==> src/rtl/quad_decoder.sv <==
// Quadrature encoder decoder: synchronizes A/B/Z, decodes gray-code steps into a position count,
// flags illegal double transitions. Define QDEC_FILTER_EN to add a per-channel glitch filter.
module quad_decoder #(
  parameter int WIDTH    = 16,
  parameter int FILT_LEN = 3
) (
  input  logic             clk,
  input  logic             rst,
  input  logic             enc_a,
  input  logic             enc_b,
  input  logic             enc_z,
  input  logic             clr,
  input  logic             err_clr,
  output logic             step,
  output logic             dir,
  output logic             zero,
  output logic [WIDTH-1:0] pos,
  output logic             err
);

  typedef enum logic {
    INIT,
    TRACK
  } state_t;

  // Channel bit order everywhere: [2] = Z, [1] = A, [0] = B.
  logic [2:0] raw;
  logic [2:0] sync1;
  logic [2:0] sync2;
  logic [2:0] chan;

  assign raw = {enc_z, enc_a, enc_b};

  // NOTE: sequential state is always assigned with <= so every flop samples pre-edge values.
  always_ff @(posedge clk or posedge rst) begin
    if (rst) begin
      sync1 <= '0;
      sync2 <= '0;
    end else begin
      sync1 <= raw;
      sync2 <= sync1;
    end
  end

`ifdef QDEC_FILTER_EN
  localparam logic [3:0] FILT_MAX = 4'(FILT_LEN - 1);
  localparam int         WARM     = 2 + FILT_LEN;

  logic [3:0] filt_cnt [3];
  logic [2:0] filt;

  // A channel output follows its input only after FILT_LEN consecutive differing samples.
  always_ff @(posedge clk or posedge rst) begin
    if (rst) begin
      filt <= '0;
      for (int i = 0; i < 3; i++) filt_cnt[i] <= '0;
    end else begin
      for (int i = 0; i < 3; i++) begin
        if (sync2[i] == filt[i]) begin
          filt_cnt[i] <= '0;
        end else if (filt_cnt[i] == FILT_MAX) begin
          filt[i]     <= sync2[i];
          filt_cnt[i] <= '0;
        end else begin
          filt_cnt[i] <= filt_cnt[i] + 4'd1;
        end
      end
    end
  end

  assign chan = filt;
`else
  localparam int WARM = 2;

  assign chan = sync2;
`endif

  // The pipeline restarts from zeros after reset; INIT waits until the sampled levels are real
  // so that the first AB capture cannot look like a transition.
  logic [4:0] warm_cnt;
  logic       warm_done;

  assign warm_done = (warm_cnt == 5'(WARM));

  always_ff @(posedge clk or posedge rst) begin
    if (rst)             warm_cnt <= '0;
    else if (!warm_done) warm_cnt <= warm_cnt + 5'd1;
  end

  state_t     state;
  state_t     state_next;
  logic [1:0] ab;
  logic [1:0] prev_ab;
  logic [1:0] prev_next;
  logic       z_prev;
  logic       z_rise;
  logic       up;
  logic       step_next;
  logic       dir_next;
  logic       zero_next;
  logic       err_next;
  logic [WIDTH-1:0] pos_next;

  assign ab     = chan[1:0];
  assign z_rise = warm_done & chan[2] & ~z_prev;
  // Forward order is 00->01->11->10: old A xor new B is 1 exactly for those steps.
  assign up     = prev_ab[1] ^ ab[0];

  always_ff @(posedge clk or posedge rst) begin
    if (rst) begin
      state   <= INIT;
      prev_ab <= '0;
      z_prev  <= 1'b0;
      step    <= 1'b0;
      dir     <= 1'b0;
      zero    <= 1'b0;
      err     <= 1'b0;
      pos     <= '0;
    end else begin
      state   <= state_next;
      prev_ab <= prev_next;
      z_prev  <= chan[2];
      step    <= step_next;
      dir     <= dir_next;
      zero    <= zero_next;
      err     <= err_next;
      pos     <= pos_next;
    end
  end

  // NOTE: every output of this block gets a default first, so no path can infer a latch.
  always_comb begin
    state_next = state;
    prev_next  = prev_ab;
    step_next  = 1'b0;
    dir_next   = dir;
    zero_next  = 1'b0;
    err_next   = err;
    pos_next   = pos;

    if (err_clr) err_next = 1'b0;

    case (state)
      INIT: begin
        prev_next = ab;
        if (warm_done) state_next = TRACK;
      end
      TRACK: begin
        prev_next = ab;
        if (ab == ~prev_ab) begin
          err_next = 1'b1;
        end else if (ab != prev_ab) begin
          step_next = 1'b1;
          dir_next  = ~up;
          pos_next  = up ? pos + WIDTH'(1) : pos - WIDTH'(1);
        end
      end
      default: state_next = INIT;
    endcase

    // Clear and index override only the count; step/dir still report the transition.
    if (clr || z_rise) begin
      zero_next = 1'b1;
      pos_next  = '0;
    end
  end

endmodule
==> config.mk <==
export PLATFORM = asap7
export DESIGN_NAME = quad_decoder
export DESIGN_NICKNAME = d
export VERILOG_FILES = /design/src/rtl/quad_decoder.sv
export SDC_FILE = /design/constraint.sdc
export NUM_CORES = 1
export LEC_CHECK = 0
export BUFFER_PORTS_ARGS = -buffer_cell BUFx2_ASAP7_75t_R
export CAP_MARGIN = 20
export CELL_PAD_IN_SITES_DETAIL_PLACEMENT = 0
export CELL_PAD_IN_SITES_GLOBAL_PLACEMENT = 1
export CORE_AREA = 1 1 10.9 11.1
export CORNER = BC
export CTS_CLUSTER_DIAMETER = 30
export DETAILED_ROUTE_END_ITERATION = 8
export DIE_AREA = 0 0 11.9 12.1
export MAX_ROUTING_LAYER = M5
export PLACE_DENSITY_LB_ADDON = 0.1
export SLEW_MARGIN = 20
export SYNTH_ARGS = -nofsm -noshare
export SYNTH_HDL_FRONTEND = slang
export SYNTH_SLANG_ARGS = --single-unit
export TNS_END_PERCENT = 30
==> constraint.sdc <==
# times in ps, capacitances in fF
create_clock -name clk -period 456 [get_ports clk]
set_clock_uncertainty 5 [all_clocks]
set_input_delay 91.2 -clock clk [delete_from_list [all_inputs] [get_ports clk]]
set_output_delay 91.2 -clock clk [all_outputs]
set_load 1 [all_outputs]
* Word level (Yosys, flattened, before mapping)
Cells that the tools add are included.
** Operators by class
- Reduce and logical (&&, ||, !) cells :: 5
- $add $sub $neg :: 3
- Equality and inequality tests :: 4
- Bitwise logic cells :: 7
- Mux-type cells :: 14
** Operator list (number)
- $mux 16 :: 5
- $add 16x1->16 const B :: 1
- $sub 16x1->16 const B :: 1
- $mux 1 :: 9
- $reduce_and 3->1 :: 2
- $add 5x1->5 const B :: 1
- $eq 5x2->1 const B :: 1
- $reduce_bool 2->1 :: 2
- $not 1->1 :: 3
- $and 1x1->1 :: 2
- $eq 2x2->1 :: 1
- $ne 2x1->1 const B :: 1
- $ne 2x2->1 :: 1
- $not 2->2 :: 1
- $logic_or 1x1->1 :: 1
- $xor 1x1->1 :: 1
** Word-level totals
- Output and inout bits :: 20
- Register bits after elaboration :: 35
- Input bits :: 7
- Word-level logic and storage cells :: 44

* Logic depth before layout (Yosys ltp)
Gate-level depths: netlist of the first run.
- Depth after elaboration :: 6
- Gate-level depth with buffers :: 12
- Mapped depth without buffers :: 9

* Worst setup path before layout of the first run
No wires, ideal clock.
- Kind :: reg-to-reg
- From :: register sync2[0], in the netlist chan[0]
- To :: register pos[14]
- Period minus slack after synthesis :: 346.9 ps
- Library setup time :: 15.5 ps
- Path slack :: 109.1 ps
- Buffers on the path :: 3
- Arrival time :: 326.4 ps
- Cell stages (with the launch flop) :: 13
- Data required time :: 435.5 ps
- Path through :: DFFASRHQNx1 > XNOR2x1 > INVx3 > BUFx3 > BUFx2 > FAx1 > INVx1 > OR5x1 > AO22x2 > BUFx6f > OR4x1 > AO21x1 > AOI22x1
** On the way
- Longest elaborated chain between the ends :: 6
- Elaborated cells between the ends (all ways) :: 11
- Those cells by class :: eq/ne: 3; mux: 5; bitwise: 1; reduce/logical: 2
** RTL lines
- from (decl) :: line 29 : logic [2:0] sync2;
- from (signal assigned) :: line 41 : sync2 <= sync1;
- $xor 1x1->1 :: line 107 : assign up = prev_ab[1] ^ ab[0];
- $mux 16 :: line 155 : pos_next = up ? pos + WIDTH'(1) : pos - WIDTH'(1);
- $mux 16 :: line 152 : end else if (ab != prev_ab) begin
- $mux 16 :: line 150 : if (ab == ~prev_ab) begin
- $mux 16 :: line 143 : case (state)
- $mux 16 :: line 162 : if (clr || z_rise) begin
- to (signal assigned) :: line 127 : pos <= pos_next;
- to (decl) :: line 17 : output logic [WIDTH-1:0] pos,
Several ways; a longest one is shown, not always the timed one. The select of a mux whose other input is x is not followed.
A chain may end at the register's enable or synchronous reset.

* Final worst setup path of the first run
Same ends and word-level chain as after synthesis.

==> summary.md, run 1 <==
| Metric | Value |
|---|---|
| Status | `finished clean` |
| Final TNS setup | `0 ps` |
| Final worst-path cycle share | `71.2%` |
| # resized after CTS | `0` |
| Clock Path Buffers | `2` |
| Pwr per Cell Area | `10500 mW/mm^2` |
| Post-synthesis area per instance | `0.139 um^2` |
| Sequential standard cell area | `13.3 um^2` |
| Clock Latency Late Sink | `between 40 and 50 ps` |
| TritonCTS clock tree | `done` |
| Netlist cell types | `40` |
| CP Data Required Time | `478 ps` |
| First-pass GRT wire length | `1.11 mm` |
| Worst IR Drop VDD | `2030 uV` |
| WL M4 | `27 um` |
| Fmax | `3.08 GHz` |
| DRT iter0 DRCs | `32` |
| Initial core utilization | `around 34%` |
| Drt first pass iters | `4` |
| NetSw | `174 uW` |
| Finish-stage setup viols | `0` |
| Endpoints failing hold | `0` |
| Unrepaired setup endpoints after global routing | `no` |
| Slew @ Worst Pin | `99.4 ps` |
| M3 global-route usage | `a little under an eighth` |
| #FFs+latches synth | `35` |
| CP Max Fanout | `26` |
| Final WL | `just under 700 um` |
| Largest net degree at the start of global routing | `36` |
| Chip Height | `12.1 um` |
| Worst setup margin | `132 ps` |
| Sequential Power Share | `33.7%` |
| Internal power | `236 uW` |
| Post-Syn Area | `33.4 um^2` |
| Die area | `144 um^2` |
| M4 usage | `around 1.5%` |
| Worst slew margin | `~69%` |
| CP Launch Type | `register` |
| Htree depth | `2` |
| Post-CTS Hold Buffers | `0` |
| Clock net sink count | `35` |
| Placer Congestion | `0.548` |
| Routed wl M3 | `around 350 um` |
| Post-DRT Antenna Nets | `0` |
| Rows | `37` |
| Core Box Area | `approximately 98 um^2` |
| Number of buffers added on ports | `26` |
| Main synth FF type | `DFFASRHQNx1` |
| Leakage | `0.0191 uW` |
| DP HPWL | `485 um` |
| Slew Limit Fails | `0` |
| Min cycle time layout | `roughly 320 ps` |
| Busiest layer in global routing | `M2` |
| Pre-CTS setup slack | `135 ps` |
| Arrival @ worst endpoint | `346 ps` |
| Commonest cells after routing, fill and taps aside | `35 x DFFASRHQNx1, 35 x TIEHIx1, 34 x INVx1, 31 x BUFx2` |
| Post-CTS Setup Bufs | `0` |
| Root Driver | `BUFx2` |
| CTS Buf Count | `5` |
| Share of layout cells above drive strength 1 | `around 27%` |
| Via-per-instance ratio | `approximately 6.2` |
| M2 usage | `between 10 and 15%` |
| Mapped Cells | `240` |
| Layout area overhead | `16.7%` |
| Vias in the first global route | `between 2000 and 2500` |
| M2 WL | `298 um` |
| Post-synth ARST share | `100%` |
| Yosys warns | `1` |
| # diodes | `0` |
| Clk slew on worst S/H paths | `28 ps` |
| Combinational Power Share | `48.1%` |
| All-Layer GR Usage | `7.95%` |
| Clock Power Share | `18.2%` |
| Max-cap check violation count | `0` |
| Fin nets | `just over 300` |
| DRC | `0` |
| Footprint of the multi-input gates | `17.2 um^2` |
| Io pins | `27` |
| Layout filler cell count | `540` |
| Vias | `approximately 2300` |
| Crit. End Element | `register` |
| Hold Crit Class | `register to register` |
| WL per Instance | `1.88 um` |
| Die width | `11.9 um` |
| Worst Setup Path Type | `register to register` |
| GRT Residual Overflow | `0` |
| Sw Share | `42.5%` |
| Seq/Total Area, Yosys | `39.7%` |
==> cells in the mapped netlist, types with 2 or more instances <==
| cell | n | area, um^2 |
|---|---|---|
| OR3x1 | 8 | 0.700 |
| AO22x1 | 3 | 0.394 |
| AO21x1 | 15 | 1.31 |
| XNOR2x2 | 8 | 1.28 |
| AOI21x1 | 5 | 0.583 |
| NAND3x1 | 2 | 0.321 |
| XOR2x2 | 5 | 0.802 |
| OR5x1 | 6 | 0.700 |
| INVx3 | 2 | 0.146 |
| DFFASRHQNx1 | 35 | 13.3 |
| NOR2x1 | 5 | 0.437 |
| OR2x2 | 4 | 0.350 |
| OR4x1 | 8 | 0.816 |
| OAI21x1 | 9 | 1.05 |
| AOI211x1 | 2 | 0.350 |
| BUFx2 | 14 | 1.02 |
| OA21x2 | 4 | 0.408 |
| NOR3x1 | 2 | 0.321 |
| NAND2x1 | 9 | 0.787 |
| AND2x2 | 13 | 1.14 |
| INVx1 | 34 | 1.49 |
| AO31x2 | 2 | 0.467 |
| AO32x1 | 2 | 0.233 |
| AOI22x1 | 3 | 0.437 |
| AND4x1 | 11 | 1.12 |
| AND3x1 | 15 | 1.31 |
==> logic make-up after synthesis <==
| group | Yosys count | synth area share [%] |
|---|---|---|
| other cells | 1 | 0.131 |
| fa+ha+maj | 1 | 0.611 |
| compound gates | 51 | 18.9 |
| buf+inv | 52 | 8.63 |
| xor+xnor | 14 | 6.76 |
| simple gates | 86 | 25.3 |
| flops | 35 | 39.7 |
==> layer usage <==
layer	share of wire [%]	vias up
M2	43	1302
M7	0	-
M1	-	893
M3	50	73
M5	2.7	0
M6	0	0
M4	3.9	25
==> flip-flops by register name, summed over array words and instances (netlist names) <==
register  count
pos          16
warm_cnt      5
chan          3
sync1         3
prev_ab       2
dir           1
err           1
state         1
step          1
z_prev        1
zero          1
==> path summary, 6_finish.rpt <==
check                               from       to  slack, ps  depth (start not counted)
max in group asynchronous            rst   pos[5]        361                          3
worst max-delay path             chan[0]  pos[14]        132                          9
worst min-delay path            sync1[2]  chan[2]         26                          1
worst min register to register  sync1[2]  chan[2]         26                          1
worst max register to register   chan[0]  pos[14]        132                          9
min in group asynchronous            rst  chan[2]         42                          2
==> critical path: stages (launching register included) <==
cell         delay (ps)
DFFASRHQNx1          55
XNOR2x1              22
INVx3                27
FAx1                 46
INVx1                24
OR5x1                39
AO22x2               29
OR4x1                33
AO21x1               19
AOI22x1              10
==> area by class of cell <==
| class | count | share of cell area (%) |
|---|---|---|
| well taps | 74 | 5.53 |
| clock inverters | 2 | 0.486 |
| repair buffers | 29 | 6.28 |
| tie cells | 35 | 3.93 |
| inverters | 36 | 4.19 |
| multi-input cells | 152 | 44.2 |
| flip-flops and latches | 35 | 34.0 |
| clock buffers | 6 | 1.38 |
==> power groups by stage <==
stage	Clock, uW	Sequential (uW)	Combinational (uW)
floorplan	0	125	182
global route	80.8	140	207
detailed placement	0	141	196
CTS	77.6	138	197
finish	74.7	138	197
global placement	0	141	197
==> stage by stage <==
| stage | cells | util, % | area (um^2) | hold slack [ps] | total power (uW) |
|---|---|---|---|---|---|
| finish | 369 | 39.7 | 39.0 | 25.7 | 410 |
| global route | 369 | 39.7 | 39.0 | 26.8 | 428 |
| CTS | 367 | 39.2 | 38.5 | 24.5 | 412 |
| detailed placement | 359 | 38.5 | 37.8 | 26.5 | 337 |
| global placement | 359 | 38.5 | 37.8 | 26.0 | 337 |
| floorplan | 274 | - | 34.9 | 25.8 | 307 |
No activity file was read; power rests on OpenSTA's default activity.
==> run 2, diff against run 1 <==
Clock period 456 ps to 330 ps, I/O delays scaled along.
==> summary.md, run 2 (synthesized netlist as in run 1, its figures left out) <==
| Metric | Value |
|---|---|
| WL per Instance | `roughly 1.8 um` |
| Clock Path Buffers | `2` |
| Slew Limit Fails | `0` |
| Clock Latency Late Sink | `40 ps` |
| Worst setup margin | `36.6 ps` |
| Initial core utilization | `34.1%` |
| Max-cap check violation count | `0` |
| GRT Residual Overflow | `0` |
| Worst slew margin | `73.6%` |
| Final TNS setup | `0 ps` |
| Share of layout cells above drive strength 1 | `27.7%` |
| M4 usage | `1.85%` |
| All-Layer GR Usage | `7.80%` |
| Vias in the first global route | `2191` |
| Cells along the critical path | `XNOR2x1, INVx3, FAx1, INVx1, OR5x1, AO22x2, OR4x1, AO21x1, AOI22x1` |
| CP Max Fanout | `6` |
| Arrival @ worst endpoint | `315 ps` |
| Worst Setup Path Type | `register to register` |
| M2 usage | `14.5%` |
| Worst IR Drop VDD | `3310 uV` |
| Sw Share | `42.3%` |
| Fmax | `3.41 GHz` |
| Pre-CTS setup slack | `40.9 ps` |
| Rows | `37` |
| DRT iter0 DRCs | `39` |
| CP max stage cell | `DFFASRHQNx1` |
| Core Box Area | `98.2 um^2` |
| # diodes | `0` |
| DP HPWL | `490 um` |
| Busiest layer in global routing | `M2` |
| Final worst-path cycle share | `88.9%` |
| Endpoints failing hold | `0` |
| DRC | `0` |
| Fin Hold WS | `between 15 and 20 ps` |
| Fin nets | `303` |
| Final WL | `682 um` |
| Layout area overhead | `16.0%` |
| Die area | `144 um^2` |
| Via-per-instance ratio | `6.28` |
| NetSw | `238 uW` |
| Slew @ Worst Pin | `84.4 ps` |
| # resized after CTS | `0` |
| Clock Power Share | `approximately 18%` |
| Combinational Power Share | `48.0%` |
| Io pins | `27` |
| Post-CTS Hold Buffers | `0` |
| Vias | `2323` |
| Clk slew on worst S/H paths | `28 ps` |
| Clock net sink count | `35` |
| Number of buffers added on ports | `26` |
| Min cycle time layout | `293 ps` |
| Pwr per Cell Area | `around 15000 mW/mm^2` |
| Root Driver | `BUFx2` |
| Sequential Power Share | `33.8%` |
| Largest net degree at the start of global routing | `36` |
| TritonCTS clock tree | `done` |
| Placer Congestion | `0.583` |
| CTS Buf Count | `5` |
| Internal power | `roughly 320 uW` |
| Post-DRT Antenna Nets | `0` |
| Unrepaired setup endpoints after global routing | `no` |
| Leakage | `0.0189 uW` |
| Slowest Stage Delay on Critical Path | `roughly 54 ps` |
| Post-CTS Setup Bufs | `0` |
| M3 global-route usage | `between 10% and 20%` |
| CP Launch Type | `register` |
| Finish-stage setup viols | `0` |
| Design Power | `563 uW` |
| First-pass GRT wire length | `1.10 mm` |
| Status | `finished clean` |
| Post-Layout Cell Count | `370` |
| Drt first pass iters | `4` |
| Hold Crit Class | `input port to register` |
| CP Data Required Time | `352 ps` |
| Crit. End Element | `register` |
| Register bank with the most flops | `pos` |
| Top flop regs | `pos (16), warm_cnt (5)` |
| Htree depth | `2` |
| Max reg flops | `16` |
| Chip Height | `roughly 12 um` |
| Commonest cells after routing, fill and taps aside | `35 x DFFASRHQNx1, 35 x TIEHIx1, 34 x INVx1, 31 x BUFx2` |
| Placed cells | `362` |
| Die width | `11.9 um` |
run 2: cell types whose count changed in the layout (fill, tap and decap cells not counted), sizes merged:
cell / change
BUF: +1
run 2: layer usage:
| layer | vias up | wire length (um) |
|---|---|---|
| M5 | 0 | 20 |
| M7 | - | 0 |
| M6 | 0 | 0 |
| M4 | 22 | 36 |
| M2 | 1327 | 300 |
| M1 | 896 | - |
| M3 | 78 | 324 |
run 2: path summary, 6_finish.rpt:
path / start / end / slack [ps] / cells after the start
max: chan[0] / pos[14] / 37 / 9
min reg2reg: sync1[2] / chan[2] / 24 / 1
min: enc_a / sync1[1] / 17 / 1
min in group asynchronous: rst / warm_cnt[4] / 41 / 3
max reg2reg: chan[0] / pos[14] / 37 / 9
max in group asynchronous: rst / pos[3] / 254 / 3
run 2: cell type report:
class / count / area [um^2]
Clock buffer: 6 / 0.539
Clock inverter: 2 / 0.190
Fill cell: 541 / 59.4
Inverter: 36 / 1.63
Multi-Input combinational cell: 152 / 17.2
Sequential cell: 35 / 13.3
Tap cell: 74 / 2.16
Tie cell: 35 / 1.53
Timing Repair Buffer: 30 / 2.25
run 2: power by group through the flow:
| stage | registers (uW) | clock network [uW] | logic [uW] |
|---|---|---|---|
| 2_1_floorplan | 173 | 0 | 252 |
| 4_1_cts | 190 | 106 | 273 |
| 6_report | 190 | 102 | 270 |
| 3_5_place_dp | 194 | 0 | 272 |
| 5_1_grt | 193 | 108 | 285 |
| 3_3_place_gp | 195 | 0 | 273 |
run 2: worst max-delay path: cells and delay by family, from the launching register on:
family / cells / cell delay (ps)
buffers and inverters: 2 / 33
xor gates and xnor gates: 1 / 24
and+or+nand+nor: 2 / 69
AOI/OAI and AO/OA: 3 / 59
adders and majority gates: 1 / 34
DFF: 1 / 54
run 2: through the flow:
step | utilization [%] | instance area (um^2)
final | 39.5 | 38.8
after global routing | 39.5 | 38.8
after CTS | 39.5 | 38.8
after detailed placement | 38.8 | 38.1
after global placement | 38.8 | 38.1
after floorplan | - | 35.1
==> run 3, diff against run 2 <==
Settings changed: CORE_AREA 1 1 10.9 11.1 to 1 1 9.5 9.7, DIE_AREA 0 0 11.9 12.1 to 0 0 10.5 10.7.
==> summary.md, run 3 (synthesized netlist as in run 1, its figures left out) <==
| Metric | Value |
|---|---|
| Final core utilization | `between 50% and 60%` |
| Post-CTS Setup Bufs | `0` |
| Max-cap check violation count | `0` |
| CP Max Fanout | `6` |
| M4 usage | `under 10%` |
| Vias in the first global route | `roughly 2100` |
| DRC | `0` |
| Post-DP Area | `~38 um^2` |
| DP HPWL | `approximately 450 um` |
| Worst IR Drop VDD | `about 2600 uV` |
| CP Data Required Time | `350 ps` |
| Top flop regs | `pos (16), warm_cnt (5)` |
| M2 usage | `17.1%` |
| Reg2Reg Capture Point | `pos[14]` |
| Fin Hold WS | `18.4 ps` |
| Leakage | `0.0186 uW` |
| Die width | `~11 um` |
| Via-per-instance ratio | `6.49` |
| Largest net degree at the start of global routing | `26` |
| Register bank with the most flops | `pos` |
| Slew Limit Fails | `0` |
| Fmax | `3.45 GHz` |
| DRT iter0 DRCs | `45` |
| Worst Setup Path Type | `register to register` |
| Max reg flops | `16` |
| Status | `finished clean` |
| WL per Instance | `~1.8 um` |
| # resized after CTS | `0` |
| Commonest cells after routing, fill and taps aside | `35 x DFFASRHQNx1, 35 x TIEHIx1, 34 x INVx1, 31 x BUFx2` |
| Die area | `112 um^2` |
| Share of layout cells above drive strength 1 | `27.2%` |
| WHS Endpoint | `sync1[2]` |
| CTS Buf Count | `5` |
| CP Launch Type | `register` |
| R2R cell count | `9` |
| Worst slew margin | `63.4%` |
| Busiest layer in global routing | `M2` |
| Drt first pass iters | `2` |
| Arrival @ worst endpoint | `310 ps` |
| Final WL | `623 um` |
| Post-DRT Antenna Nets | `0` |
| Io pins | `27` |
| All-Layer GR Usage | `a little over 9%` |
| Min cycle time layout | `289 ps` |
| Unrepaired setup endpoints after global routing | `no` |
| Placer Congestion | `0.553` |
| Hold Path Depth | `1` |
| Clock net sink count | `35` |
| Clock Path Buffers | `2` |
| Pwr per Cell Area | `14100 mW/mm^2` |
| Reg2reg start | `chan[0]` |
| Number of buffers added on ports | `26` |
| Slew @ Worst Pin | `117 ps` |
| Vias | `roughly 2300` |
| Fin nets | `302` |
| Htree depth | `2` |
| GRT Residual Overflow | `0` |
| # diodes | `0` |
| Layout area overhead | `14.1%` |
| Finish-stage setup viols | `0` |
| Worst Hold Launch | `enc_z` |
| Clock Latency Late Sink | `~38 ps` |
| M3 global-route usage | `13.9%` |
| Root Driver | `BUFx2` |
| Post-route cell area | `38.2 um^2` |
| Hold Crit Class | `input port to register` |
| Endpoints failing hold | `0` |
| Final TNS setup | `0 ps` |
| First-pass GRT wire length | `1.01 mm` |
| Clk slew on worst S/H paths | `25 ps` |
| Rows | `31` |
| Core Box Area | `slightly above 70 um^2` |
| Initial core utilization | `47.4%` |
| Layout filler cell count | `408` |
| TritonCTS clock tree | `done` |
| Chip Height | `approximately 11 um` |
| R2R setup slack | `41 ps` |
| Final worst-path cycle share | `87.7%` |
| Post-CTS Hold Buffers | `0` |
| Crit. End Element | `register` |
-- run 3: cell types whose count changed in the layout (fill, tap and decap cells not counted) --
cell / previous run / this run
INVx3: 2 / 3
BUFx3: 4 / 3
BUFx8: 1 / 0
INVx5: 1 / 0
-- run 3: where the power goes --
| group | switching [uW] | leakage [uW] | internal, uW | total (uW) |
|---|---|---|---|---|
| Combinational | 132 | 0.0144 | 136 | 268 |
| Sequential | 40.1 | 0.00388 | 149 | 190 |
| Clock | 57.4 | 0.000332 | 24.3 | 81.6 |
-- run 3: through the flow --
step                instances  setup slack, ps  total power [uW]
finish                    356             40.5               539
global route              356             30.8               562
CTS                       356             40.3               544
detailed placement        349             45.0               463
global placement          349             47.0               462
floorplan                 274             2.64               426
-- run 3: cell type report --
type | instances | area [um^2] | area share [%]
multi-input cells | 152 | 17.2 | 45.2
flip-flops and latches | 35 | 13.3 | 34.8
repair buffers | 29 | 2.16 | 5.66
well taps | 62 | 1.81 | 4.74
inverters | 36 | 1.63 | 4.28
tie cells | 35 | 1.53 | 4.01
clock buffers | 5 | 0.365 | 0.955
clock inverters | 2 | 0.160 | 0.420
-- run 3: worst max-delay path by stage --
stage,from,end,slack (ps)
after detailed placement,chan[0],pos[14],45
after CTS,chan[0],pos[14],40
after global placement,chan[0],pos[14],47
final,chan[0],pos[14],41
after global routing,chan[0],pos[14],31
after floorplan,chan[0],pos[14],3
-- run 3: routing by layer --
metal  share of wire [%]  wire length (um)  vias up
M7                     0                 0        -
M6                     0                 0        0
M5                   2.1                13        0
M4                   6.4                40       18
M3                    48               298      104
M2                    43               271     1295
M1                     -                 -      892
-- run 3: critical path, stage by stage, from the launching register on --
cell and delay (ps):
DFFASRHQNx1 54, XNOR2x1 24, INVx3 9, FAx1 33, INVx1 24, OR5x1 35
AO22x2 29, OR4x1 33, AO21x1 19, AOI22x1 10
